## config.mk

```make
export PLATFORM = asap7
export DESIGN_NAME = idct_block_writer
export DESIGN_NICKNAME = d
export VERILOG_FILES = /design/src/rtl/idct_block_writer.sv
export SDC_FILE = /design/constraint.sdc
export NUM_CORES = 1
export LEC_CHECK = 0
export BUFFER_PORTS_ARGS = -buffer_cell BUFx4_ASAP7_75t_R
export CAP_MARGIN = 10
export CELL_PAD_IN_SITES_DETAIL_PLACEMENT = 0
export CELL_PAD_IN_SITES_GLOBAL_PLACEMENT = 1
export CORE_MARGIN = 1.2
export CORE_UTILIZATION = 45
export CORNER = BC
export CTS_BUF_LIST = BUFx4_ASAP7_75t_R BUFx8_ASAP7_75t_R BUFx16f_ASAP7_75t_R
export CTS_CLUSTER_DIAMETER = 25
export CTS_CLUSTER_SIZE = 28
export DETAILED_ROUTE_END_ITERATION = 7
export PLACE_DENSITY = 0.91
export SYNTH_ARGS = -nofsm -noshare
export SYNTH_HDL_FRONTEND = slang
export SYNTH_SLANG_ARGS = --single-unit
```

## constraint.sdc

```tcl
# times in ps, capacitances in fF
create_clock -name Clock -period 430 [get_ports Clock]
set_input_delay 43 -clock Clock [delete_from_list [all_inputs] [get_ports Clock]]
set_output_delay 43 -clock Clock [all_outputs]
set_load 1 [all_outputs]
```

## src/rtl/idct_block_writer.sv

```systemverilog
// idct_block_writer: drains one 8x8 block of signed 32-bit IDCT results from
// the result RAM. Each sample is descaled, clipped to 8 bits and packed in
// even/odd pairs. The 32 resulting words are written into the Y, U or V
// plane of external SRAM.
// Optional feature: define IDCT_WRITER_CLIP_STATS_EN to count the saturated
// samples of the last block on clip_count. When it is undefined, clip_count
// is tied to 0.
//
// state  | meaning
// -------+-----------------------------------------------------------
// S_IDLE | waiting for start; validates the request, latches base
// S_LI   | address 0 presented, read pipeline priming
// S_EVEN | even-column sample arrives, latched as high byte
// S_ODD  | odd-column sample arrives, pair is written to SRAM
// S_LO   | last word on the bus, done follows
module idct_block_writer #(
   parameter int          SHIFT     = 16,
   parameter logic [17:0] Y_BASE    = 18'd0,
   parameter logic [17:0] U_BASE    = 18'd38400,
   parameter logic [17:0] V_BASE    = 18'd57600,
   parameter int          Y_STRIDE  = 160,
   parameter int          UV_STRIDE = 80
) (
   input  logic        Clock,
   input  logic        Resetn,
   input  logic        start,
   input  logic [1:0]  plane,
   input  logic [4:0]  block_row,
   input  logic [5:0]  block_col,
   output logic        busy,
   output logic        done,
   output logic        err,
   output logic [5:0]  dp_address,
   input  logic [31:0] dp_read_data,
   output logic [17:0] SRAM_address,
   output logic [15:0] SRAM_write_data,
   output logic        SRAM_we_n,
   output logic [6:0]  clip_count
);

   typedef enum logic [2:0] {S_IDLE, S_LI, S_EVEN, S_ODD, S_LO} state_t;

   state_t        state, state_next;
   logic          accept, reject, start_ok, last_word;
   logic [4:0]    word_cnt;
   logic [17:0]   cur_addr, stride_wrap;
   logic [17:0]   plane_base, row_step, base;
   logic [7:0]    even_pix, pixel;
   logic signed [31:0] v;
   logic          is_neg, is_high;

   // Request check: legal plane, row inside the image, column inside the plane
   assign start_ok = (plane != 2'd3) && (block_row <= 5'd29) &&
                     (block_col <= ((plane == 2'd0) ? 6'd39 : 6'd19));
   assign last_word = (word_cnt == 5'd31);
   assign busy      = (state != S_IDLE);

   // Block origin within the selected plane
   always_comb begin
      plane_base = Y_BASE;
      row_step   = 18'(8 * Y_STRIDE);
      case (plane)
         2'd1: begin
            plane_base = U_BASE;
            row_step   = 18'(8 * UV_STRIDE);
         end
         2'd2: begin
            plane_base = V_BASE;
            row_step   = 18'(8 * UV_STRIDE);
         end
         default: begin
            plane_base = Y_BASE;
            row_step   = 18'(8 * Y_STRIDE);
         end
      endcase
      base = plane_base + 18'(block_row) * row_step + 18'(block_col) * 18'd4;
   end

   // Descale and saturate the sample that is currently on the read port
   assign v       = $signed(dp_read_data) >>> SHIFT;
   assign is_neg  = v[31];
   assign is_high = !v[31] && (v[30:8] != 23'd0);
   assign pixel   = is_neg ? 8'd0 : (is_high ? 8'hFF : v[7:0]);

   // State register
   always_ff @(posedge Clock or negedge Resetn) begin
      if (!Resetn) state <= S_IDLE;
      else         state <= state_next;
   end

   // Next-state logic and start qualification
   always_comb begin
      state_next = state;
      accept     = 1'b0;
      reject     = 1'b0;
      case (state)
         S_IDLE: begin
            if (start) begin
               if (start_ok) begin
                  accept     = 1'b1;
                  state_next = S_LI;
               end else begin
                  reject     = 1'b1;
               end
            end
         end
         S_LI:    state_next = S_EVEN;
         S_EVEN:  state_next = S_ODD;
         S_ODD:   state_next = last_word ? S_LO : S_EVEN;
         S_LO:    state_next = S_IDLE;
         default: state_next = S_IDLE;
      endcase
   end

   // Read addressing, pixel pairing and SRAM write port
   always_ff @(posedge Clock or negedge Resetn) begin
      if (!Resetn) begin
         done            <= 1'b0;
         err             <= 1'b0;
         dp_address      <= 6'd0;
         SRAM_address    <= 18'd0;
         SRAM_write_data <= 16'd0;
         SRAM_we_n       <= 1'b1;
         word_cnt        <= 5'd0;
         cur_addr        <= 18'd0;
         stride_wrap     <= 18'd0;
         even_pix        <= 8'd0;
      end else begin
         err       <= reject;
         done      <= (state == S_LO);
         SRAM_we_n <= (state != S_ODD);
         if (accept) begin
            cur_addr    <= base;
            stride_wrap <= (plane == 2'd0) ? 18'(Y_STRIDE - 3) : 18'(UV_STRIDE - 3);
            word_cnt    <= 5'd0;
            dp_address  <= 6'd0;
         end
         if (state == S_LI || state == S_EVEN)
            dp_address <= dp_address + 6'd1;
         if (state == S_EVEN)
            even_pix <= pixel;
         if (state == S_ODD) begin
            SRAM_address    <= cur_addr;
            SRAM_write_data <= {even_pix, pixel};
            word_cnt        <= word_cnt + 5'd1;
            // after the fourth word of a row, jump to the next image row
            cur_addr        <= (word_cnt[1:0] == 2'd3) ? cur_addr + stride_wrap
                                                       : cur_addr + 18'd1;
            dp_address      <= last_word ? 6'd0 : dp_address + 6'd1;
         end
      end
   end

`ifdef IDCT_WRITER_CLIP_STATS_EN
   logic sample_clipped;
   assign sample_clipped = is_neg | is_high;

   // Saturation count for the current block, held until the next start
   always_ff @(posedge Clock or negedge Resetn) begin
      if (!Resetn)
         clip_count <= 7'd0;
      else if (accept)
         clip_count <= 7'd0;
      else if ((state == S_EVEN || state == S_ODD) && sample_clipped)
         clip_count <= clip_count + 7'd1;
   end
`else
   assign clip_count = 7'd0;
`endif

endmodule
```

==> flow_summary_export.csv, run 1 <==
group,metric,value,unit
clocking,htree_levels,3,
sta,hold_violations,0,
power_and_ir_drop,power.density,18320,mW/mm2
flow_run,maxCapViolCount,0,
die,ioPinCount,99,
synth,netlist_area,75.28,um2
grt,track_usage,0.07703,
clocking,cts_max_path_buffers,2,
critical_path,critical_path_class,"input port to flip-flop",
drt,drcViolationCount,0,
synth,synth_fa_ha_area_frac,0.03448,
die,die_h,15.33,um
synth,synth_cells,562,
clocking,clk_pin_slew_worst_paths,18,ps
finish,mostFrequentLayoutCell,"BUFx4",
grt,grt_pass1_wl,2.370,mm
finish,drive_gt1_frac,0.3329,
sta,fmax,3.006,GHz
drt,vias,5436,
drt,routed_wl,1.429,mm
synth,ys_seq_elements,80,
synth,yosysTopAreaCell,"DFFASRHQNx1",
sta,setup_viol,0,
synth,yosys_warnings,1,
sta,fin_skew,3.232,ps
critical_path,crit_arrival,363,ps
critical_path,crit_fanout,23,
synth,yosys.area.top_type_share,0.4029,
critical_path,crit_path_start_kind,"input port",
hold_path,hold_path_class,"input port to async pin",
synth,syn_area_per_cell,0.1339,um2
die,core,163.1,um2
synth,synth_cell_types,39,
sta,fin_crit,332.7,ps
synth,synth-compound-area-share,0.2315,
grt,grt_pass1_vias,5029,
drt,drtIter0Drc,173,
clocking,ctsHoldBuffers,0,
clocking,cts_sinks,80,
synth,ys_top_cells_by_area,"DFFASRHQNx1 40%, OA21x2 6.8%, AO21x1 5.6%",
sta,tns,0,ps
sta,slew_headroom,0.3835,
clocking,cts_resized,0,
synth,synthArstFlopShare,1.000,
synth,synth-xor-area-share,0.03196,
clocking,post_cts.repair.setup_buffers,0,
power_and_ir_drop,p_leak,0.04703,uW
finish,nets,748,
clocking,cts_buffers,9,
synth,ys.flop_type,"DFFASRHQNx1",
status,status,"complete, no violations",
grt,grt_max_degree,81,
finish,syn_to_final_growth,16.93,%
synth,synth_comb_area_leader,"compound AO/OA/AOI/OAI gates",
sta,fin_crit_sh,0.7736,
synth,yosys.area_share.simple,0.2051,
critical_path,cp-end-kind,"flip-flop",
placed_design,post-place-ws,52.99,ps
placed_design,dpl.hpwl,1.035,mm
critical_path,crit_chain,"BUFx4 > INVx1 > AND2x2 > OR2x2 > NAND2x1 > OA21x2 > FAx1 > OR2x2 > OA21x2 > AO21x1 > MAJx2 > OA211x2 > AO22x1 > AOI221x1",
placed_design,routabilityCongestion,0.5639,
sta,rsz0062_at_grt,"no",
power_and_ir_drop,ir_worst_vdd,4.451,mV
drt,wl_per_cell,1.800,um
sta,worstMarginPinSlew,197.3,ps
grt,grt_overflow_total,0,
die,rows,47,
synth,yosysSeqAreaShare,0.4029,
drt,ant_nets,0,
clocking,cts_tree,"done",
finish,diodes,0,
die,die-area,235.1,um2
sta,slew_violations,0,
critical_path,required,461,ps
die,start_util,0.4616,
critical_path,worst_path_largest_cell_delay,68,ps
die,die_x,15.33,um
clocking,clock_latency,48,ps
placed_design,portBuffers,75,
sta,finalWorstSetupSlack,97.35,ps
finish,layout_common_cells,"86 x BUFx4, 80 x DFFASRHQNx1, 80 x TIEHIx1, 80 x INVx1, 50 x OA21x2",
critical_path,crit_path_top_delay_cell,"FAx1",
drt,via_per_inst,6.846,
clocking,cts_root_buf,"BUFx4",
drt,dr.pass1.iters,4,
## cell families (layout without fill, tap and decap cells)
| family | Yosys count | count (layout) |
|---|---|---|
| simple gates | 166 | 166 |
| fa+ha+maj | 17 | 17 |
| other cells | 2 | 87 |
| flops | 80 | 80 |
| buf+inv | 122 | 175 |
| compound gates | 160 | 160 |
| xor+xnor | 15 | 15 |
## metal layers
metal	global-route usage	wire (um)	vias up
M1	-	-	2060
M2	0.1782	553	3008
M3	0.1498	683	308
M4	0.02505	142	60
M5	0.02399	49	0
M6	0	0	0
M7	0	0	-
## stage by stage
step	std cells	hold WS, ps	util	power (uW)	cell area [um2]
6_report	794	8.910	0.5397	1612	88.02
5_1_grt	794	15.22	0.5397	1674	88.02
4_1_cts	794	17.51	0.5397	1618	88.02
3_5_place_dp	778	40.01	0.5289	1436	86.26
3_3_place_gp	778	39.43	0.5289	1420	86.26
2_1_floorplan	647	17.21	-	1259	78.99
## worst paths after layout
| check | startpoint | to | slack [ps] | cells past startpoint |
|---|---|---|---|---|
| worst min register to register | SRAM_address[15] | SRAM_address[15] | 39 | 1 |
| worst min-delay path | Resetn | SRAM_address[17] | 9 | 1 |
| worst max-delay path | plane[1] | cur_addr[14] | 97 | 14 |
| min in group Clock | block_col[1] | cur_addr[3] | 19 | 2 |
| max in group asynchronous | Resetn | SRAM_we_n | 329 | 1 |
| worst max register to register | word_cnt[0] | cur_addr[7] | 131 | 11 |
## registers in the layout (all words and copies together) (netlist names)
register and count:
dp_address 6, state 3, done 1, SRAM_we_n 1
SRAM_address 18, even_pix 8, cur_addr 18, SRAM_write_data 16
word_cnt 5, err 1, stride_wrap 3
## cell usage after synthesis (7+ instances only)
cell type,count
AND2x2,26
AND3x1,18
AO21x1,48
AOI21x1,10
BUFx2,33
DFFASRHQNx1,80
INVx1,80
MAJx2,12
NAND2x1,37
NOR2x1,25
OA211x2,12
OA21x2,50
OAI21x1,16
OR2x2,7
OR3x1,20
OR4x1,15
XNOR2x2,12
## report_power, final
| part | switching, uW | total, uW | internal, uW |
|---|---|---|---|
| clock | 99.5 | 186 | 86.8 |
| sequential | 110 | 568 | 458 |
| combinational | 390 | 858 | 468 |
## layout make-up
class / count / area [um2]
clock buffers: 13 / 1.473
clock inverters: 3 / 0.2916
fillers: 905 / 75.07
inverters: 80 / 3.499
multi-input cells: 358 / 37.88
flip-flops and latches: 80 / 30.33
well taps: 94 / 2.741
tie cells: 87 / 3.805
repair buffers: 79 / 8.004
## critical path: cells and delay by family
kind	cells	cell delay, ps
compound gates	6	101
fa+ha+maj	2	88
buf+inv	2	41
simple gates	4	82
No activity file was read; power rests on OpenSTA's default activity.
==> inputs of run 2 (changes only) <==
--- a/config.mk
+++ b/config.mk
@@ -5,6 +5,7 @@
 export SDC_FILE = /design/constraint.sdc
 export NUM_CORES = 1
 export LEC_CHECK = 0
+export ABC_AREA = 1
 export BUFFER_PORTS_ARGS = -buffer_cell BUFx4_ASAP7_75t_R
 export CAP_MARGIN = 10
 export CELL_PAD_IN_SITES_DETAIL_PLACEMENT = 0
==> constraint.sdc (replaced) <==
# times in ps, capacitances in fF
create_clock -name Clock -period 320 [get_ports Clock]
set_input_delay 32 -clock Clock [delete_from_list [all_inputs] [get_ports Clock]]
set_output_delay 32 -clock Clock [all_outputs]
set_load 1 [all_outputs]
==> run 2 against run 1 <==
Net effect:
- the run now ends with hold timing unresolved
- die area increased by 0.86%
- area after synthesis increased by 1.0%
- sequential cell count unchanged
- largest cell class unchanged
- via count increased by 1.3%
- synthesized cell count increased by 7.7%
- final cell count increased by 11%
==> flow_summary_export.csv, run 2 <==
group,metric,value,unit
status,status,"finished with violations",
status,violations,"hold timing",
critical_path,crit_arrival,333,ps
synth,syn_area_per_cell,0.1257,um2
grt,grt_overflow_total,0,
drt,routed_wl,1.446,mm
critical_path,critical_path_class,"flip-flop to flip-flop",
synth,synth_cell_types,41,
finish,fillers,892,
die,die-area,237.1,um2
clocking,cts_root_buf,"BUFx4",
sta,fin_crit_sh,0.9348,
synth,ys.flop_type,"DFFASRHQNx1",
clocking,htree_levels,3,
sta,worstMarginPinSlew,206.5,ps
finish,top_regs,"SRAM_address x18, cur_addr x18, SRAM_write_data x16",
sta,fmax,3.343,GHz
clocking,cts_sinks,80,
flow_run,maxCapViolCount,0,
hold_path,hold_path_class,"input port to async pin",
sta,holdWs,-6.126,ps
finish,final-seq-area,30.33,um2
critical_path,crit_path_start_kind,"flip-flop",
synth,yosys.area.top_type_share,0.3988,
power_and_ir_drop,power.density,23780,mW/mm2
synth,netlist_area,76.05,um2
power_and_ir_drop,ir_worst_vdd,5.736,mV
clocking,cts_buffers,9,
finish,multi_input_area,37.82,um2
synth,ys_seq_elements,80,
sta,slew_headroom,0.3547,
clocking,cts_tree,"done",
grt,track_usage,0.07647,
power_and_ir_drop,p_clk_frac,0.107,
die,start_util,0.4643,
power_and_ir_drop,p_seq_frac,0.319,
critical_path,required,353,ps
grt,grt_max_degree,81,
die,die_h,15.40,um
finish,mostFrequentLayoutCell,"INVx1",
clocking,cts_resized,0,
drt,wl_m4,113,um
clocking,clk_pin_slew_worst_paths,18,ps
synth,ys_top_cells_by_count,"127 x INVx1, 80 x DFFASRHQNx1, 64 x AO21x1",
die,ioPinCount,99,
die,rows,47,
drt,wl_per_cell,1.643,um
drt,wl_m2,574,um
power_and_ir_drop,switching_power,840.4,uW
die,die_x,15.40,um
sta,finalWorstSetupSlack,20.87,ps
synth,yosysTopAreaCell,"DFFASRHQNx1",
synth,ys_top_cells_by_area,"DFFASRHQNx1 40%, AO21x1 7.4%, INVx1 7.3%",
power_and_ir_drop,p_leak,0.04863,uW
sta,rsz0062_at_grt,"no",
clocking,cts_max_path_buffers,2,
placed_design,place_area,91.02,um2
finish,syn_to_final_growth,21.89,%
finish,stdcell_area,92.70,um2
power_and_ir_drop,switching_share,0.3812,
drt,via_per_inst,6.255,
sta,slew_violations,0,
placed_design,portBuffers,75,
power_and_ir_drop,p_int,1364,uW
grt,grt_pass1_wl,2.451,mm
drt,drtIter0Drc,165,
sta,setup_viol,0,
synth,synth_cells,605,
placed_design,post-place-ws,-15.88,ps
finish,diodes,0,
power_and_ir_drop,combPwrFrac,0.574,
drt,dr.pass1.iters,4,
critical_path,cp-end-kind,"flip-flop",
placed_design,dpl.hpwl,1.132,mm
synth,yosysSeqAreaShare,0.3988,
sta,fin_skew,3.325,ps
grt,grt_pass1_vias,5239,
drt,wl_m3,712,um
finish,drive_gt1_frac,0.2723,
synth,synthMostInstantiatedCell,"INVx1",
finish,nets,834,
drt,vias,5504,
synth,yosys_warnings,1,
clocking,clock_latency,48,ps
placed_design,routabilityCongestion,0.5526,
finish,layout_common_cells,"124 x INVx1, 87 x BUFx4, 80 x DFFASRHQNx1, 80 x TIEHIx1, 64 x AO21x1",
critical_path,crit_fanout,7,
sta,fin_crit,299.1,ps
drt,ant_nets,0,
synth,synthArstFlopShare,1.000,
sta,hold_violations,2,
power_and_ir_drop,power,2205,uW
drt,drcViolationCount,0,
die,core,163.8,um2
## run 2: kinds of logic (layout without fill, tap and decap cells)
kind of cell,Yosys count,in the layout,share of synthesized area
adder cells (fa/ha/maj),6,6,0.01515
other,2,87,0.001150
AO/OA/AOI/OAI,155,155,0.2147
buffers and inverters,159,255,0.1051
AND/OR/NAND/NOR,181,181,0.2184
flip-flops,80,80,0.3988
XOR/XNOR,22,22,0.04678
## run 2: power by group through the flow
stage                     clock, uW  combinational [uW]  sequential [uW]
after floorplan                   0                 980              705
after CTS                       238                1270              704
final                           236                1270              703
after global routing            250                1330              712
after detailed placement          0                1260              715
after global placement            0                1250              712
## run 2: critical path, stage by stage (launching register included)
cell         delay [ps]
DFFASRHQNx1          57
NOR2x1               27
AND2x2               27
NAND2x1              12
AND2x2               19
AND4x1               28
AOI21x1              10
NAND2x1              22
NAND2x1              15
INVx1                15
NAND2x1              13
NAND2x1              12
AOI21x1              12
NOR3x1               12
## run 2: path summary, 6_finish.rpt
path / from / endpoint / slack, ps / depth (start not counted)
max reg2reg: word_cnt[0] / cur_addr[14] / 21 / 13
max: word_cnt[0] / cur_addr[14] / 21 / 13
max in group asynchronous: Resetn / SRAM_we_n / 232 / 1
min: Resetn / SRAM_write_data[3] / -6 / 1
min in group Clock: block_col[1] / cur_addr[3] / 14 / 3
min reg2reg: stride_wrap[6] / stride_wrap[6] / 40 / 1
## run 2: what timing repair did
| action | CTS | global route |
|---|---|---|
| endpoints found under the hold margin | 0 | 1 |
| setup buffers | 0 | 0 |
| hold buffers | 0 | 1 |
## run 2: cell type report
class                   instances  area share
repair buffers                107      0.1132
inverters                     132     0.06370
tie cells                      87     0.04105
well taps                      94     0.02957
flip-flops and latches         80      0.3271
clock buffers                  13     0.01510
multi-input cells             364      0.4080
clock inverters                 3    0.002202
## run 2: through the flow
step                instances  TNS (ps)  hold slack [ps]    util
CTS                       879         0            2.384  0.5656
global route              880         0            1.515  0.5660
detailed placement        863    -60.00            39.66  0.5558
finish                    880         0           -6.126  0.5660
floorplan                 690    -27.67            6.208       -
global placement          863    -45.90            39.08  0.5558
## run 2: metal layers
layer  GRT usage  vias to the layer above
M3        0.1522                      296
M6             0                        0
M2        0.1806                     3009
M1             -                     2150
M5       0.02619                        2
M4       0.01364                       47
M7             0                        -
==> inputs of run 3 (changes only) <==
--- a/config.mk
+++ b/config.mk
@@ -6,8 +6,7 @@
 export NUM_CORES = 1
 export LEC_CHECK = 0
 export ABC_AREA = 1
-export BUFFER_PORTS_ARGS = -buffer_cell BUFx4_ASAP7_75t_R
-export CAP_MARGIN = 10
+export BUFFER_PORTS_ARGS = -buffer_cell BUFx2_ASAP7_75t_R
 export CELL_PAD_IN_SITES_DETAIL_PLACEMENT = 0
 export CELL_PAD_IN_SITES_GLOBAL_PLACEMENT = 1
 export CORE_MARGIN = 1.2
==> run 3 against run 2 <==
Net effect:
- the flow now finishes without violations
- hold slack improved by 16 ps
- first-iteration DRC count is 6.7% higher
- sequential share of layout area is 0.60 points higher
- die area did not move
- via count fell by 0.64%
- critical endpoint is now cur_addr[6]
- largest cell class unchanged
==> flow_summary_export.csv, run 3 (synthesized netlist as in run 2, its figures left out) <==
group,metric,value,unit
sta,fin_skew,2.625,ps
drt,dr.pass1.iters,4,
placed_design,dpl.hpwl,1.155,mm
clocking,cts_resized,0,
drt,wl_m2,560,um
sta,setup_viol,0,
critical_path,cp_top_family,"compound AO/OA/AOI/OAI gates",
sta,finalWorstSetupSlack,18.29,ps
drt,via_per_inst,6.187,
drt,wl_m4,128,um
finish,fillers,906,
power_and_ir_drop,ir_worst_vdd,5.726,mV
finish,diodes,0,
power_and_ir_drop,power.density,23630,mW/mm2
power_and_ir_drop,p_leak,0.04657,uW
die,die-area,237.1,um2
critical_path,cp-end-kind,"flip-flop",
critical_path,crit_fanout,8,
critical_path,r2r_slack,18,ps
critical_path,crit_path_top_delay_cell,"DFFASRHQNx1",
placed_design,post-place-ws,-13.33,ps
critical_path,required,356,ps
placed_design,dp_cells,866,
sta,fin_crit_sh,0.9428,
critical_path,crit_buf_inv,0,
finish,layout_common_cells,"124 x INVx1, 80 x DFFASRHQNx1, 80 x TIEHIx1, 77 x BUFx2, 64 x AO21x1",
drt,drtIter0Drc,176,
critical_path,reg2reg_from,"word_cnt[0]",
drt,wl_per_cell,1.637,um
sta,slew_headroom,0.6751,
sta,holdWs,10.30,ps
placed_design,routabilityCongestion,0.5571,
grt,grt_overflow_total,0,
die,ioPinCount,99,
die,rows,47,
clocking,cts_tree,"done",
clocking,clk_pin_slew_worst_paths,18,ps
drt,routed_wl,1.447,mm
finish,nets,838,
clocking,htree_levels,3,
critical_path,crit_arrival,337,ps
grt,grt_pass1_wl,2.448,mm
drt,vias,5469,
die,core,163.8,um2
sta,worstMarginPinSlew,104.0,ps
finish,mostFrequentLayoutCell,"INVx1",
grt,track_usage,0.07616,
die,start_util,0.4643,
sta,fin_crit,301.7,ps
finish,layoutNonFillerInstCount,884,
clocking,cts_buffers,9,
hold_path,hold_path_class,"input port to async pin",
status,status,"complete, no violations",
critical_path,crit_top_cell,"NOR2x1",
sta,tns,0,ps
critical_path,cp-startpoint,"word_cnt[0]",
finish,top_regs,"SRAM_address x18, cur_addr x18, SRAM_write_data x16",
grt,grt_max_degree,32,
clocking,post_cts.repair.setup_buffers,0,
critical_path,worst_path_largest_cell_delay,57,ps
drt,drcViolationCount,0,
flow_run,maxCapViolCount,0,
finish,drive_gt1_frac,0.2759,
drt,wl_m3,716,um
drt,ant_nets,0,
critical_path,critical_path_class,"flip-flop to flip-flop",
clocking,cts_sinks,80,
placed_design,portBuffers,75,
critical_path,crit_path_start_kind,"flip-flop",
sta,hold_violations,0,
sta,fmax,3.314,GHz
die,die_h,15.40,um
sta,slew_violations,0,
clocking,cts_root_buf,"BUFx4",
grt,grt_pass1_vias,5210,
die,die_x,15.40,um
clocking,cts_max_path_buffers,2,
clocking,clock_latency,47,ps
finish,syn_to_final_growth,19.69,%
critical_path,crit_chain,"NOR2x1 > AO21x1 > NOR2x1 > FAx1 > OA211x2 > AO21x1 > NOR2x1 > FAx1 > AOI22x1 > OA21x2",
sta,rsz0062_at_grt,"no",
-- run 3: what timing repair did --
item	in CTS	in global routing
hold endpoints to repair	3	0
setup endpoints to repair	0	0
hold buffers	2	0
-- run 3: final timing paths --
kind,end,cells after the start
setup / recovery,cur_addr[6],10
hold / removal,SRAM_write_data[4],2
setup reg to reg,cur_addr[6],10
hold reg to reg,cur_addr[2],1
max in group asynchronous,SRAM_write_data[9],3
min in group Clock,cur_addr[3],3
-- run 3: power breakdown --
group          total (uW)  switching [uW]  internal (uW)
clock                 246             127            119
sequential            703            86.4            617
combinational        1200             626            576
total                2150             839           1310
-- run 3: layout make-up --
cell class	instances	area [um2]	share of cell area
repair buffers	111	8.704	0.09563
well taps	94	2.741	0.03011
tie cells	87	3.805	0.04181
clock inverters	3	0.1750	0.001922
clock buffers	13	1.545	0.01698
multi-input cells	364	37.82	0.4155
flip-flops and latches	80	30.33	0.3332
inverters	132	5.905	0.06487
-- run 3: metrics by stage --
step                      cell area [um2]  power, uW  utilization
after floorplan                     80.22       1685            -
after global placement              89.16       1897       0.5444
after detailed placement            89.16       1918       0.5444
after CTS                           91.02       2161       0.5558
after global routing                91.02       2240       0.5558
final                               91.02       2151       0.5558
-- run 3: per-layer routing --
metal	vias to the layer above	track usage	share of wire
M1	2159	-	-
M2	2990	0.1776	0.39
M3	273	0.1508	0.49
M4	47	0.02094	0.088
M5	0	0.02197	0.028
M6	0	0	0
M7	-	0	0
-- run 3: worst reg2reg max path, stage by stage, from the launching register on --
cell and delay (ps):
DFFASRHQNx1 57, NOR2x1 30, AO21x1 33, NOR2x1 16, FAx1 22, OA211x2 29, AO21x1 21, NOR2x1 12
FAx1 39, AOI22x1 16, OA21x2 17
